**src/rtl/seg7_scan_decoder_if.sv**
```systemverilog
// Scan-line bundle between a multiplexed 7-segment display driver and its decoder.
// Ports: seg/sel are the active-low display pins; value/dp_out/valid/err/err_cnt
// are the decoded results. master = pin driver / result observer, slave = decoder.
interface seg7_scan_decoder_if;
    logic [7:0]  seg;
    logic [7:0]  sel;
    logic [31:0] value;
    logic [7:0]  dp_out;
    logic        valid;
    logic        err;
    logic [7:0]  err_cnt;

    modport master (
        output seg, sel,
        input  value, dp_out, valid, err, err_cnt
    );

    modport slave (
        input  seg, sel,
        output value, dp_out, valid, err, err_cnt
    );
endinterface

```
**src/rtl/seg7_scan_decoder.sv**
```systemverilog
// Purpose: synchronize/debounce a multiplexed 8-digit 7-seg scan and rebuild the 32-bit displayed word.
// Latency: 2 sync flops + STABLE_CYCLES run filter; value/valid land on the edge that completes the frame.
// Backpressure: none -- pins are sampled every cycle; valid/err are one-cycle pulses, err_cnt saturates.
// Ports: clk (rising edge), rst (async active-low), scan (slave modport: seg/sel in,
//        value/dp_out/valid/err/err_cnt out).
module seg7_scan_decoder #(
    parameter int STABLE_CYCLES = 4,
    parameter int TIMEOUT       = 200000
) (
    input  logic                clk,
    input  logic                rst,
    seg7_scan_decoder_if.slave  scan
);
    localparam int RUN_W = $clog2(STABLE_CYCLES + 1);
    localparam int TMR_W = $clog2(TIMEOUT + 1);
    localparam logic [RUN_W-1:0] RUN_ONE  = RUN_W'(1);
    localparam logic [RUN_W-1:0] RUN_MAX  = RUN_W'(STABLE_CYCLES);
    localparam logic [RUN_W-1:0] RUN_PRE  = RUN_W'(STABLE_CYCLES - 1);
    localparam logic [TMR_W-1:0] TMR_ONE  = TMR_W'(1);
    localparam logic [TMR_W-1:0] TMR_LAST = TMR_W'(TIMEOUT - 1);

    typedef enum logic {ST_IDLE, ST_COLLECT} state_t;

    // {sel, seg} synchronizer stages and run-length filter
    logic [15:0]      r_s1;
    logic [15:0]      r_s2;
    logic [RUN_W-1:0] r_run;

    // frame assembly state
    state_t           r_state;
    logic [7:0]       r_mask;
    logic [31:0]      r_digit;
    logic [7:0]       r_dpr;
    logic [TMR_W-1:0] r_tmr;

    // registered outputs
    logic [31:0]      r_value;
    logic [7:0]       r_dp_out;
    logic             r_valid;
    logic             r_err;
    logic [7:0]       r_err_cnt;

    logic             w_accept;
    logic [7:0]       w_sel_act;
    logic             w_blank;
    logic             w_multi;
    logic [4:0]       w_dec;
    logic [2:0]       w_idx;
    logic             w_good;
    logic             w_reject;
    logic             w_timeout;
    logic [7:0]       w_mask_next;
    logic [31:0]      w_digit_next;
    logic [7:0]       w_dpr_next;

    // Returns {recognized, nibble} for an active-low a..g pin pattern.
    function automatic logic [4:0] f_decode(input logic [6:0] p);
        logic [4:0] r;
        case (p)
            7'h40:   r = {1'b1, 4'h0};
            7'h79:   r = {1'b1, 4'h1};
            7'h24:   r = {1'b1, 4'h2};
            7'h30:   r = {1'b1, 4'h3};
            7'h19:   r = {1'b1, 4'h4};
            7'h12:   r = {1'b1, 4'h5};
            7'h02:   r = {1'b1, 4'h6};
            7'h78:   r = {1'b1, 4'h7};
            7'h00:   r = {1'b1, 4'h8};
            7'h10:   r = {1'b1, 4'h9};
            7'h08:   r = {1'b1, 4'hA};
            7'h03:   r = {1'b1, 4'hB};
            7'h46:   r = {1'b1, 4'hC};
            7'h21:   r = {1'b1, 4'hD};
            7'h06:   r = {1'b1, 4'hE};
            7'h0E:   r = {1'b1, 4'hF};
            default: r = 5'b0_0000;
        endcase
        return r;
    endfunction

    always_ff @(posedge clk or negedge rst) begin
        if (!rst) begin
            r_s1  <= '0;
            r_s2  <= '0;
            r_run <= '0;
        end else begin
            r_s1 <= {scan.sel, scan.seg};
            r_s2 <= r_s1;
            if (r_s1 != r_s2) begin
                r_run <= RUN_ONE;
            end else if (r_run != RUN_MAX) begin
                r_run <= r_run + RUN_ONE;
            end
        end
    end

    // s2 is about to hold steady for one more edge and the count steps to
    // STABLE_CYCLES on this edge; saturation keeps long runs from re-firing.
    assign w_accept  = (r_s1 == r_s2) && (r_run == RUN_PRE);

    assign w_sel_act = ~r_s2[15:8];
    assign w_blank   = (w_sel_act == 8'h00);
    assign w_multi   = ((w_sel_act & (w_sel_act - 8'd1)) != 8'h00);
    assign w_dec     = f_decode(r_s2[6:0]);

    always_comb begin
        w_idx = 3'd0;
        for (int i = 0; i < 8; i++) begin
            if (w_sel_act[i]) begin
                w_idx = 3'(i);
            end
        end
    end

    assign w_good    = w_accept && !w_blank && !w_multi && w_dec[4];
    assign w_reject  = w_accept && !w_blank && (w_multi || !w_dec[4]);
    // A valid accept on the expiry edge reloads the timer instead.
    assign w_timeout = (r_state == ST_COLLECT) && (r_tmr == TMR_LAST) && !w_good;

    // w_sel_act is one-hot whenever w_good is set, so it doubles as the mask bit.
    assign w_mask_next = r_mask | w_sel_act;

    always_comb begin
        w_digit_next = r_digit;
        w_dpr_next   = r_dpr;
        w_digit_next[{w_idx, 2'b00} +: 4] = w_dec[3:0];
        w_dpr_next[w_idx]                 = ~r_s2[7];
    end

    always_ff @(posedge clk or negedge rst) begin
        if (!rst) begin
            r_state   <= ST_IDLE;
            r_mask    <= '0;
            r_digit   <= '0;
            r_dpr     <= '0;
            r_tmr     <= '0;
            r_value   <= '0;
            r_dp_out  <= '0;
            r_valid   <= 1'b0;
            r_err     <= 1'b0;
            r_err_cnt <= '0;
        end else begin
            r_valid <= 1'b0;
            // reject and timeout on the same edge merge into one pulse
            r_err   <= w_reject || w_timeout;
            if ((w_reject || w_timeout) && (r_err_cnt != 8'hFF)) begin
                r_err_cnt <= r_err_cnt + 8'd1;
            end

            if (w_good) begin
                r_digit <= w_digit_next;
                r_dpr   <= w_dpr_next;
            end

            case (r_state)
                ST_IDLE: begin
                    if (w_good) begin
                        r_mask  <= w_mask_next;
                        r_tmr   <= '0;
                        r_state <= ST_COLLECT;
                    end
                end
                ST_COLLECT: begin
                    if (w_good) begin
                        r_tmr <= '0;
                        if (&w_mask_next) begin
                            r_value  <= w_digit_next;
                            r_dp_out <= w_dpr_next;
                            r_valid  <= 1'b1;
                            r_mask   <= '0;
                            r_state  <= ST_IDLE;
                        end else begin
                            r_mask <= w_mask_next;
                        end
                    end else if (w_timeout) begin
                        // digit registers are kept; a cleared mask forces re-capture
                        r_mask  <= '0;
                        r_state <= ST_IDLE;
                    end else begin
                        r_tmr <= r_tmr + TMR_ONE;
                    end
                end
                default: begin
                    r_state <= ST_IDLE;
                end
            endcase
        end
    end

    assign scan.value   = r_value;
    assign scan.dp_out  = r_dp_out;
    assign scan.valid   = r_valid;
    assign scan.err     = r_err;
    assign scan.err_cnt = r_err_cnt;
endmodule

```
**src/flat_wrapper.sv**
```systemverilog
// flat-port wrapper written by rule: the top's interface ports become plain ports
module seg7_scan_decoder_flat 
#(
    parameter int STABLE_CYCLES = 4,
    parameter int TIMEOUT       = 200000
)
  (clk, rst, scan_seg, scan_sel, scan_value, scan_dp_out, scan_valid, scan_err, scan_err_cnt);
  seg7_scan_decoder_if scan_i ();
  input  logic clk;
  input  logic rst;
  input wire logic [$bits(scan_i.seg)-1:0] scan_seg;
  input wire logic [$bits(scan_i.sel)-1:0] scan_sel;
  output wire logic [$bits(scan_i.value)-1:0] scan_value;
  output wire logic [$bits(scan_i.dp_out)-1:0] scan_dp_out;
  output wire logic [$bits(scan_i.valid)-1:0] scan_valid;
  output wire logic [$bits(scan_i.err)-1:0] scan_err;
  output wire logic [$bits(scan_i.err_cnt)-1:0] scan_err_cnt;
  assign scan_i.seg = scan_seg;
  assign scan_i.sel = scan_sel;
  assign scan_value = scan_i.value;
  assign scan_dp_out = scan_i.dp_out;
  assign scan_valid = scan_i.valid;
  assign scan_err = scan_i.err;
  assign scan_err_cnt = scan_i.err_cnt;
  seg7_scan_decoder #(.STABLE_CYCLES(STABLE_CYCLES), .TIMEOUT(TIMEOUT)) u_core (.clk(clk), .rst(rst), .scan(scan_i));
endmodule
```
**config.mk**
```make
export PLATFORM = ihp-sg13g2
export DESIGN_NAME = seg7_scan_decoder_flat
export DESIGN_NICKNAME = d
export VERILOG_FILES = /design/src/rtl/seg7_scan_decoder_if.sv /design/src/rtl/seg7_scan_decoder.sv /design/src/flat_wrapper.sv
export SDC_FILE = /design/constraint.sdc
export NUM_CORES = 1
export LEC_CHECK = 0
export ABC_AREA = 1
export BUFFER_PORTS_ARGS = -buffer_cell sg13g2_buf_2
export CORE_MARGIN = 20
export CORE_UTILIZATION = 35
export CTS_CLUSTER_SIZE = 6
export DETAILED_ROUTE_END_ITERATION = 16
export PLACE_DENSITY = 0.55
export SYNTH_ARGS = -nofsm -noshare
export SYNTH_HDL_FRONTEND = slang
export SYNTH_SLANG_ARGS = --single-unit
```
**constraint.sdc**
```tcl
create_clock -name clk -period 1.4 [get_ports clk]
set_input_delay 0.07 -clock clk [delete_from_list [all_inputs] [get_ports clk]]
set_output_delay 0.07 -clock clk [all_outputs]
set_load 0.05 [all_outputs]
```
Yosys cells after proc, flatten, opt, wreduce, memory -nomap -nowiden --
Index checks and enable logic that the tools add are counted.
Word-level totals: word-level logic and storage cells 105, input port bits 18, flip-flop bits (word level) 152, output and inout bits 50
Operators by class: muxes and demuxes 31, reductions and logical operators 23, eq/ne operators 24, order comparisons 2, add/subtract/negate cells 5, shift-type cells 2, bitwise operators 5
Operators by type and width (count):
- 5-bit one-hot mux with 16 select lines | 1
- 18-bit 2-to-1 mux | 3
- 18-bit one-hot mux with 2 select lines | 1
- 32-bit bitwise mux | 1
- 8-bit 2-to-1 mux | 4
- 4-bit by 7-bit variable shift with 32-bit output, first input constant | 1
- 4-bit by 7-bit indexed part select with 32-bit output | 1
- 7-bit == test, second input constant | 4
- 7-bit by 5-bit == test with 1-bit output, second input constant | 3
- 7-bit by 6-bit == test with 1-bit output, second input constant | 3
- 18-bit by 1-bit adder with 18-bit output, second input constant | 1
- 18-bit == test, second input constant | 1
- 3-bit 2-to-1 mux | 6
- 16-bit == test | 1
- 16-bit != test | 1
- 8-bit one-hot mux with 2 select lines | 1
- 7-bit by 2-bit == test with 1-bit output, second input constant | 2
- 7-bit by 4-bit == test with 1-bit output, second input constant | 2
- 10-bit AND reduction | 1
- 1-bit logical AND | 9
- 1-bit 2-to-1 mux | 9
- 3-bit != test, second input constant | 3
- 8-bit by 1-bit adder with 8-bit output, second input constant | 1
- 8-bit AND | 1
- other kinds (24) | 31

Depth between registers and ports, before layout --
Gate-level depths: netlist of run 1.
word-level depth 13, mapped depth 18, mapped depth without buffers 15

Least setup slack after synthesis of run 1 --
No wires, ideal clock.
path kind flip-flop to flip-flop, start point register u_core.r_s2[5], end point register u_core.r_dp_out[2] (netlist: u_core.scan.dp_out[2]), cell stages (with the launch flop) 16, data required time 1.276 ns, period minus slack after synthesis 1.430 ns, arrival 1.306 ns, buffers on the path 4, path slack -0.030 ns, library setup time 0.124 ns, path through dfrbpq_1 > buf_8 > xnor2_1 > nand2_1 > nor2_1 > nand2_1 > nor3_1 > nand3_1 > buf_8 > inv_4 > nand2_1 > buf_4 > inv_8 > buf_8 > nor2_1 > a21oi_1
Between the ends: word-level cells in the longest chain between the ends 6, elaborated cells on any way between the ends 23, those cells by class eq/ne: 16; mux: 1; reduce/logical: 6
RTL lines:
- start, declared | line seg7_scan_decoder.sv:26 | logic [15:0] r_s2;
- start signal, assigned | line seg7_scan_decoder.sv:88 | r_s2 <= r_s1;
- parallel branches: the longest is 4 deep, another holds 5-bit one-hot mux with 16 select lines
- 1-bit logical AND * | line seg7_scan_decoder.sv:115 | assign w_good = w_accept && !w_blank && !w_multi && w_dec[4];
- 10-bit AND reduction (no line) *
- end signal, assigned | line seg7_scan_decoder.sv:168 | r_dp_out <= w_dpr_next;
- end, declared | line seg7_scan_decoder.sv:38 | logic [7:0] r_dp_out;
Every way passes the cells marked *. A chain may end at the register's enable or synchronous reset.

Final worst setup path of run 1 --
start point register u_core.r_s2[4], end point register u_core.r_tmr[17]
Between the ends: word-level cells in the longest chain between the ends 9, elaborated cells on any way between the ends 29, those cells by class eq/ne: 18; mux: 3; reduce/logical: 8
RTL lines:
- parallel branches: the longest is 4 deep, another holds 5-bit one-hot mux with 16 select lines
- 1-bit logical AND * | line seg7_scan_decoder.sv:115
- 1-bit logical NOT | line seg7_scan_decoder.sv:118 | assign w_timeout = (r_state == ST_COLLECT) && (r_tmr == TMR_LAST) && !w_good;
- 1-bit logical AND | line seg7_scan_decoder.sv:118
- 3-bit != test (no line)
- 2-bit AND reduction (no line)
- end signal, assigned | line seg7_scan_decoder.sv:180 | r_tmr <= r_tmr + TMR_ONE;
- end, declared | line seg7_scan_decoder.sv:34 | logic [TMR_W-1:0] r_tmr;
Marked as above.

==> flow_summary.ini, run 1 <==
[clock_tree]
clk_path_buf_depth = 3
clk_latency_ns = 0.37
cts-root-buf = buf_8
htree_levels = 5
numCtsBuffers = 49
cts_tree = built
cts.sinks = 152
clkTransAtPathRegs_ns = 0.03

[sta]
hold_viol_final = 0
drv_slew = 0
fin_hold_ws_ns = 0.159
fmax_ghz = 0.648
slew_headroom = 0.907
drv_fanout = 1
worst_clock_skew_ns = 0.00814
tightest_slew_ns = 0.234
setup_ws_ns = -0.143
setup_viol = 99
finalCritPeriodShare = 1.10
rsz0062_at_grt = true
setup-tns-final_ns = -7.15
post-route-min-period_ns = 1.54

[finish]
diodes = 0
multiInputGateArea_um2 = 4880
areaGrowthSynthToFinish_pct = 38.5
fillers = 2016
final_area_um2 = 17600
drive_above_1_share = 0.299
layout.nets = 1090
ff_latch_area_um2 = 7470

[logic_synthesis]
synth_commonest_cells = dfrbpq_1, nor2_1, nand2_1
synthesis.area_um2 = 12700
synth_top_area_cell = dfrbpq_1
ys_ff_latch = 152
synthDistinctLibCells = 31
synth_top_cell_area_share = 0.587
postSynthAreaPerCell_um2 = 17.0
synth_most_common_cell = dfrbpq_1
yosys_warnings = 1
ys.flop_type = dfrbpq_1
yosysSeqAreaShare = 0.587
synthesis.nets = 762
syn_inst = 744
synthTopCellsByArea = dfrbpq_1, nor2_1, nand2_1, a21oi_1, o21ai_1

[floorplanning]
dieArea_um2 = 53100
die_y_um = 230
core_area_um2 = 35200
rows = 49
io_pins = 68
num_tap_cells = 0
initial_core_util = 0.360
die_w_um = 230

[detailed_routing]
ant_nets = 0
drc = 0
vias_per_cell = 5.60
drtPass1Iterations = 5
wl_per_cell_um = 23.3
wl_um = 25200
num_vias = 6044
drtIter0Drc = 243

[critical_path]
worst-setup-path-type = reg2reg
crit_top_cell = nand3_1
crit_family = simple AND/OR/NAND/NOR gates
required_ns = 1.65
start_kind = register
cp_max_fo = 7
critPathBufInv = 5
slowest_delay_ns = 0.19
critPathSlowestCell = dfrbpq_2
end_kind = register
cp_cell_sequence = buf_1 -> nor3_2 -> nand3_1 -> nand3_1 -> nor2_2 -> nand2_2 -> nand3_1 -> buf_4 -> buf_8 -> nand2_2 -> inv_4 -> buf_8 -> nor3_1 -> nor2_1 -> nor2_1
worst_ep_arrival_time_ns = 1.79

[global_routing]
grtUsagemetal4 = 0
gr-usage-metal2 = 0.147
busiest_layer = Metal2
antenna_found_initial = 0
first_global_vias = 6247
grt_pass1_wl_um = 38500
grt_max_degree = 17
metal3_usage = 0.108
gr-usage-all-layers = 0.0628
grt-ovfl-total = 0

[placed_design]
place_area_um2 = 14600
io_buffers = 67
place_congestion = 0.497
dp_hpwl_um = 18500

[power_and_ir_drop]
cellLeakagePower_nw = 1230
ir_drop_mv = 10.3
power_density_nw_per_um2 = 635

[run]
max_cap_violations = 0

[worst_hold_path]
holdCritPathClass = in2reg

[outcome]
violations = max-fanout violations, negative setup slack
status = finished, violations left
-- power breakdown --
part	switching [mW]	internal [mW]	total, mW
Sequential	0.0278	5.90	5.93
Clock	1.49	3.41	4.90
Combinational	0.187	0.145	0.333
-- cell usage in the layout (no fill, tap or decap), drive strengths merged --
cell type	n
mux2	16
nand3	21
xnor2	23
dlygate4sd3	17
and2	1
nand4	6
nor3	28
buf	338
inv	79
a22oi	14
and3	1
nand2b	7
nand2	112
nor2	123
a21o	1
a21oi	66
o21ai	62
nand3b	2
nor4	2
nor2b	7
dfrbpq	152
or3	1
-- state kept, by name (all words and copies together), names as in the netlist, 3 cells and up --
name / cells
u_core.r_digit: 32
u_core.scan.value: 32
u_core.r_tmr: 18
u_core.r_s1: 16
u_core.r_s2: 16
u_core.r_dpr: 8
u_core.r_mask: 8
u_core.scan.dp_out: 8
u_core.scan.err_cnt: 8
u_core.r_run: 3
-- through the flow --
stage | setup slack (ns) | std cells | power, mW | utilization
finish | -0.143 | 1079 | 11.2 | 0.499
CTS | -0.137 | 1061 | 11.2 | 0.479
floorplan | 0.0106 | 744 | 6.07 | -
global placement | -0.189 | 966 | 6.23 | 0.413
detailed placement | -0.231 | 966 | 6.23 | 0.413
global route | -0.265 | 1079 | 11.5 | 0.499
-- routing by layer --
| layer | wire length [µm] | share of wire | vias up |
|---|---|---|---|
| Metal1 | - | - | 3233 |
| Metal2 | 13100 | 0.52 | 2716 |
| Metal3 | 11600 | 0.46 | 95 |
| Metal4 | 515 | 0.020 | 0 |
| Metal5 | 0 | 0 | - |
-- path summary, 6_finish.rpt --
check                                    startpoint                                end  slack (ns)  depth (start not counted)
hold / removal                          scan_seg[3]           u_core.r_s1[3]$_DFF_PN0_        0.16                          2
setup / recovery           u_core.r_s2[4]$_DFF_PN0_       u_core.r_tmr[17]$_DFFE_PN0P_       -0.14                         15
setup reg to reg           u_core.r_s2[4]$_DFF_PN0_       u_core.r_tmr[17]$_DFFE_PN0P_       -0.14                         15
max in group asynchronous                       rst  u_core.scan.value[13]$_DFFE_PN0P_        0.56                          5
min in group asynchronous                       rst           u_core.r_s2[2]$_DFF_PN0_        0.32                          2
hold reg to reg            u_core.r_s1[2]$_DFF_PN0_           u_core.r_s2[2]$_DFF_PN0_        0.21                          0
-- layout make-up --
cell class	instances	share of cell area
Sequential cell	152	0.425
Multi-Input combinational cell	493	0.278
Timing Repair Buffer	305	0.185
Clock buffer	50	0.0860
Inverter	71	0.0243
Clock inverter	8	0.00248
-- kinds of logic (layout without fill, tap and decap cells) --
logic type,Yosys count,after routing,synth area share
simple gates,311,311,0.198
flops,152,152,0.587
compound gates,143,143,0.105
buf+inv,99,434,0.0609
xor+xnor,23,23,0.0263
mux,16,16,0.0229
-- repair_timing --
action,in CTS,in global routing
hold buffers,17,0
pin swaps,29,44
cloned,0,0
hold endpoints to repair,17,0
setup endpoints to repair,116,117
setup buffers,26,23
resized for setup,73,101
No activity file was read; power rests on OpenSTA's default activity.
==> run 2: changes to the inputs <==
MAX_ROUTING_LAYER = Metal4   (was default)
==> flow_summary.ini, run 2 (synthesis results as in run 1) <==
[detailed_routing]
wl_um = 25200
ant_nets = 0
vias_per_cell = 5.61
metal4RoutedLength_um = 494
drc = 0
wl_metal2_um = 13100
drtIter0Drc = 260
num_vias = 6057
top_layer = Metal4
wl_metal3_um = 11600
wl_per_cell_um = 23.3
drtPass1Iterations = 5

[finish]
final_cell_mix = buf_1, dfrbpq_1, buf_2
areaGrowthSynthToFinish_pct = 38.8
drive_above_1_share = 0.301
diodes = 0
fillers = 2015
ff_latch_area_um2 = 7470
final_util = 0.500
multiInputGateArea_um2 = 4880
layout.nets = 1090
final_common_cell = buf_1

[critical_path]
worst-setup-path-type = reg2reg
start_kind = register
cp_max_fo = 7
required_ns = 1.65
end_kind = register
ff2ff_path_depth = 17
worst_ep_arrival_time_ns = 1.80

[run]
max_cap_violations = 0

[power_and_ir_drop]
ir_drop_mv = 13.4
cellLeakagePower_nw = 1230
netSwitchingFraction = 0.153
intPower_mw = 9.45
pwr-share-seq = 0.531
power_density_nw_per_um2 = 634
clock_power_share = 0.439
p_switching_mw = 1.70
p_comb_frac = 0.030

[sta]
finalCritPeriodShare = 1.11
worst_clock_skew_ns = 0.00770
slew_headroom = 0.905
post-route-min-period_ns = 1.55
fmax_ghz = 0.645
tightest_slew_ns = 0.239
hold_viol_final = 0
drv_slew = 0
setup_viol = 92
setup_ws_ns = -0.151
drv_fanout = 1
rsz0062_at_grt = true

[floorplanning]
initial_core_util = 0.360
die_y_um = 230
io_pins = 68
rows = 49
core_area_um2 = 35200
dieArea_um2 = 53100
die_w_um = 230
num_tap_cells = 0

[global_routing]
grt_pass1_wl_um = 38500
first_global_vias = 6276
antenna_found_initial = 0
grt_max_degree = 17
grt-ovfl-total = 0
gr-usage-all-layers = 0.0869

[placed_design]
dp_hpwl_um = 18500
io_buffers = 67
place_congestion = 0.613
place_ws_ns = -0.231

[outcome]
status = finished, violations left
violations = max-fanout violations, negative setup slack

[clock_tree]
numCtsBuffers = 49
htree_levels = 5
clkTransAtPathRegs_ns = 0.03
cts.sinks = 152
clk_path_buf_depth = 3
cts-root-buf = buf_8
clk_latency_ns = 0.37
cts_tree = built

[worst_hold_path]
holdPathStages = 2
holdCritPathClass = in2reg
-- run 2: final timing paths --
| check | startpoint | end | slack [ns] |
|---|---|---|---|
| setup / recovery | u_core.r_s2[5]$_DFF_PN0_ | u_core.r_tmr[17]$_DFFE_PN0P_ | -0.15 |
| hold / removal | scan_seg[3] | u_core.r_s1[3]$_DFF_PN0_ | 0.16 |
| max in group asynchronous | rst | u_core.scan.value[13]$_DFFE_PN0P_ | 0.55 |
| min in group asynchronous | rst | u_core.r_s2[2]$_DFF_PN0_ | 0.32 |
| hold reg to reg | u_core.r_s1[2]$_DFF_PN0_ | u_core.r_s2[2]$_DFF_PN0_ | 0.21 |
| setup reg to reg | u_core.r_s2[5]$_DFF_PN0_ | u_core.r_tmr[17]$_DFFE_PN0P_ | -0.15 |
-- run 2: layout make-up --
cell class	count	share of cell area
multi-input cells	493	0.277
clock inverters	8	0.00247
inverters	71	0.0242
clock buffers	50	0.0858
repair buffers	305	0.186
flip-flops and latches	152	0.424
-- run 2: stage by stage --
stage                     area, µm²  hold WS, ns  total power [mW]  TNS (ns)  cells
after global placement        14600        0.162              6.23    -13.02    966
after CTS                     16900        0.137              11.2     -6.10   1061
after global routing          17600        0.130              11.5    -19.75   1079
after detailed placement      14600        0.162              6.23    -15.08    966
after floorplan               12700        0.102              6.07         0    744
final                         17600        0.161              11.2     -7.32   1079
-- run 2: worst max-delay path: stages, from the launching register on --
cell and delay (ns):
dfrbpq_2 0.21, buf_8 0.09, inv_4 0.02, nand3_1 0.10, inv_1 0.08, nand2_2 0.07, nand3_1 0.07, nor2_2 0.06
nand2_2 0.04, nand3_1 0.08, buf_4 0.11, buf_8 0.08, nand2_2 0.06, inv_4 0.07, buf_8 0.09, nor3_1 0.11
nor2_1 0.06, nor2_1 0.05
-- run 2: power groups by stage --
stage	Combinational, mW	Clock (mW)	Sequential [mW]
3_5_place_dp	0.264	0	5.96
2_1_floorplan	0.111	0	5.96
5_1_grt	0.368	5.16	5.93
6_report	0.333	4.90	5.93
4_1_cts	0.311	4.95	5.92
3_3_place_gp	0.266	0	5.96
-- run 2: timing repair --
action | CTS | global route
pin swaps | 29 | 49
gates resized for setup | 73 | 105
setup buffers | 26 | 23
hold endpoints to repair | 17 | 0
setup endpoints to repair | 116 | 117
hold buffers | 17 | 0
-- run 2: layer usage --
| layer | vias to the layer above | GRT usage |
|---|---|---|
| Metal1 | 3226 | - |
| Metal2 | 2736 | 0.147 |
| Metal3 | 95 | 0.108 |
| Metal4 | 0 | 0 |
| Metal5 | - | - |
==> run 3: changes to the inputs <==
CORE_UTILIZATION = 50   (was 35)
PLACE_DENSITY = 0.74   (was 0.55)
==> flow_summary.ini, run 3 (synthesis results as in run 1) <==
[finish]
instances_no_fill = 1091
final_util = 0.740
final_common_cell = buf_1
areaGrowthSynthToFinish_pct = 43.6
diodes = 0
drive_above_1_share = 0.328
layout.nets = 1102
final_cell_mix = buf_1, dfrbpq_1, buf_2

[floorplanning]
die_y_um = 199
core_area_um2 = 24600
num_tap_cells = 0
initial_core_util = 0.515
io_pins = 68
rows = 41
dieArea_um2 = 39700
die_w_um = 199

[detailed_routing]
wl_per_cell_um = 25.1
wl_um = 27400
num_vias = 6360
ant_nets = 0
drtIter0Drc = 332
drc = 0
vias_per_cell = 5.83
drtPass1Iterations = 4

[sta]
drv_slew = 0
rsz0062_at_grt = true
setup_ws_ns = -0.184
drv_fanout = 1
setup-tns-final_ns = -10.04
worst_clock_skew_ns = 0.00875
hold_viol_final = 0
tightest_slew_ns = 0.253
fin_hold_ws_ns = 0.0783
finalCritPeriodShare = 1.13
slew_headroom = 0.899
post-route-min-period_ns = 1.58
setup_viol = 104
fmax_ghz = 0.631

[critical_path]
startpoint = u_core.r_s2[11]$_DFF_PN0_
rrSetupSlack_ns = -0.18
ff2ff_path_depth = 14
worst-setup-path-type = reg2reg
crit_end = u_core.r_tmr[6]$_DFFE_PN0P_
timing.rr.end = u_core.r_tmr[6]$_DFFE_PN0P_
required_ns = 1.65
reg2reg_from = u_core.r_s2[11]$_DFF_PN0_
cp_max_fo = 7
worst_ep_arrival_time_ns = 1.83
start_kind = register
end_kind = register

[outcome]
status = finished, violations left
violations = max-fanout violations, negative setup slack

[run]
max_cap_violations = 0

[power_and_ir_drop]
ir_drop_mv = 10.4
power_density_nw_per_um2 = 612
cellLeakagePower_nw = 589
power_mw = 11.2

[clock_tree]
htree_levels = 5
clk_latency_ns = 0.37
clk_path_buf_depth = 3
cts.sinks = 152
clkTransAtPathRegs_ns = 0.03
numCtsBuffers = 49
cts_tree = built
cts-root-buf = buf_8

[placed_design]
io_buffers = 67
dp_hpwl_um = 17700
place_congestion = 0.626
dp_cells = 969

[global_routing]
gr-usage-all-layers = 0.119
antenna_found_initial = 0
grt_max_degree = 17
first_global_vias = 6196
grt_pass1_wl_um = 39200
grt-ovfl-total = 0

[worst_hold_path]
holdCritPathClass = in2async
-- run 3: how the worst min path moves through the flow --
stage	startpoint	to	cells after the start
finish	rst	u_core.r_digit[3]$_DFFE_PN0P_	2
global route	rst	u_core.r_digit[3]$_DFFE_PN0P_	2
CTS	rst	u_core.r_digit[1]$_DFFE_PN0P_	2
detailed placement	scan_seg[1]	u_core.r_s1[1]$_DFF_PN0_	1
global placement	scan_seg[7]	u_core.r_s1[7]$_DFF_PN0_	1
floorplan	scan_seg[0]	u_core.r_s1[0]$_DFF_PN0_	0
-- run 3: worst max-delay path, stage by stage, from the launching register on --
cell and delay, ns:
dfrbpq_1 0.22, xnor2_1 0.12, nand2_1 0.10, nor2_2 0.08
nand2_2 0.07, nor3_2 0.13, nand3_1 0.10, buf_4 0.11
buf_1 0.07, nand2_2 0.06, buf_8 0.11, buf_2 0.09
buf_8 0.07, a21oi_2 0.05, nor3_2 0.09
-- run 3: power by group --
group	internal (mW)	switching [mW]
sequential	5.90	0.0277
clock	3.41	1.48
combinational	0.144	0.196
total	9.45	1.70
-- run 3: area by class of cell --
cell class                 instances  area [µm²]
multi-input combinational        493        4970
clock inverter                     8        43.5
inverter                          71         441
clock buffer                      50        1510
fill                             945        6400
timing repair buffer             317        3780
sequential                       152        7470
-- run 3: what timing repair did --
item                                    4_1_cts  5_1_grt
endpoints found under the setup margin      116      116
setup buffers                                19       35
hold endpoints to repair                     16        0
resized for setup                            83      163
hold buffers                                 16        0
pin swaps                                    41       55
-- run 3: per-stage QoR --
step	area (µm²)	setup WS, ns
6_report	18200	-0.184
5_1_grt	18200	-0.287
4_1_cts	16900	-0.0652
3_5_place_dp	14500	-0.185
3_3_place_gp	14500	-0.140
2_1_floorplan	12700	0.0106
-- run 3: routing by layer --
metal	wire (µm)	GRT usage	vias up
Metal2	15100	0.222	2907
Metal4	1170	0.00181	0
Metal5	0	-	-
Metal1	-	-	3254
Metal3	11100	0.130	199
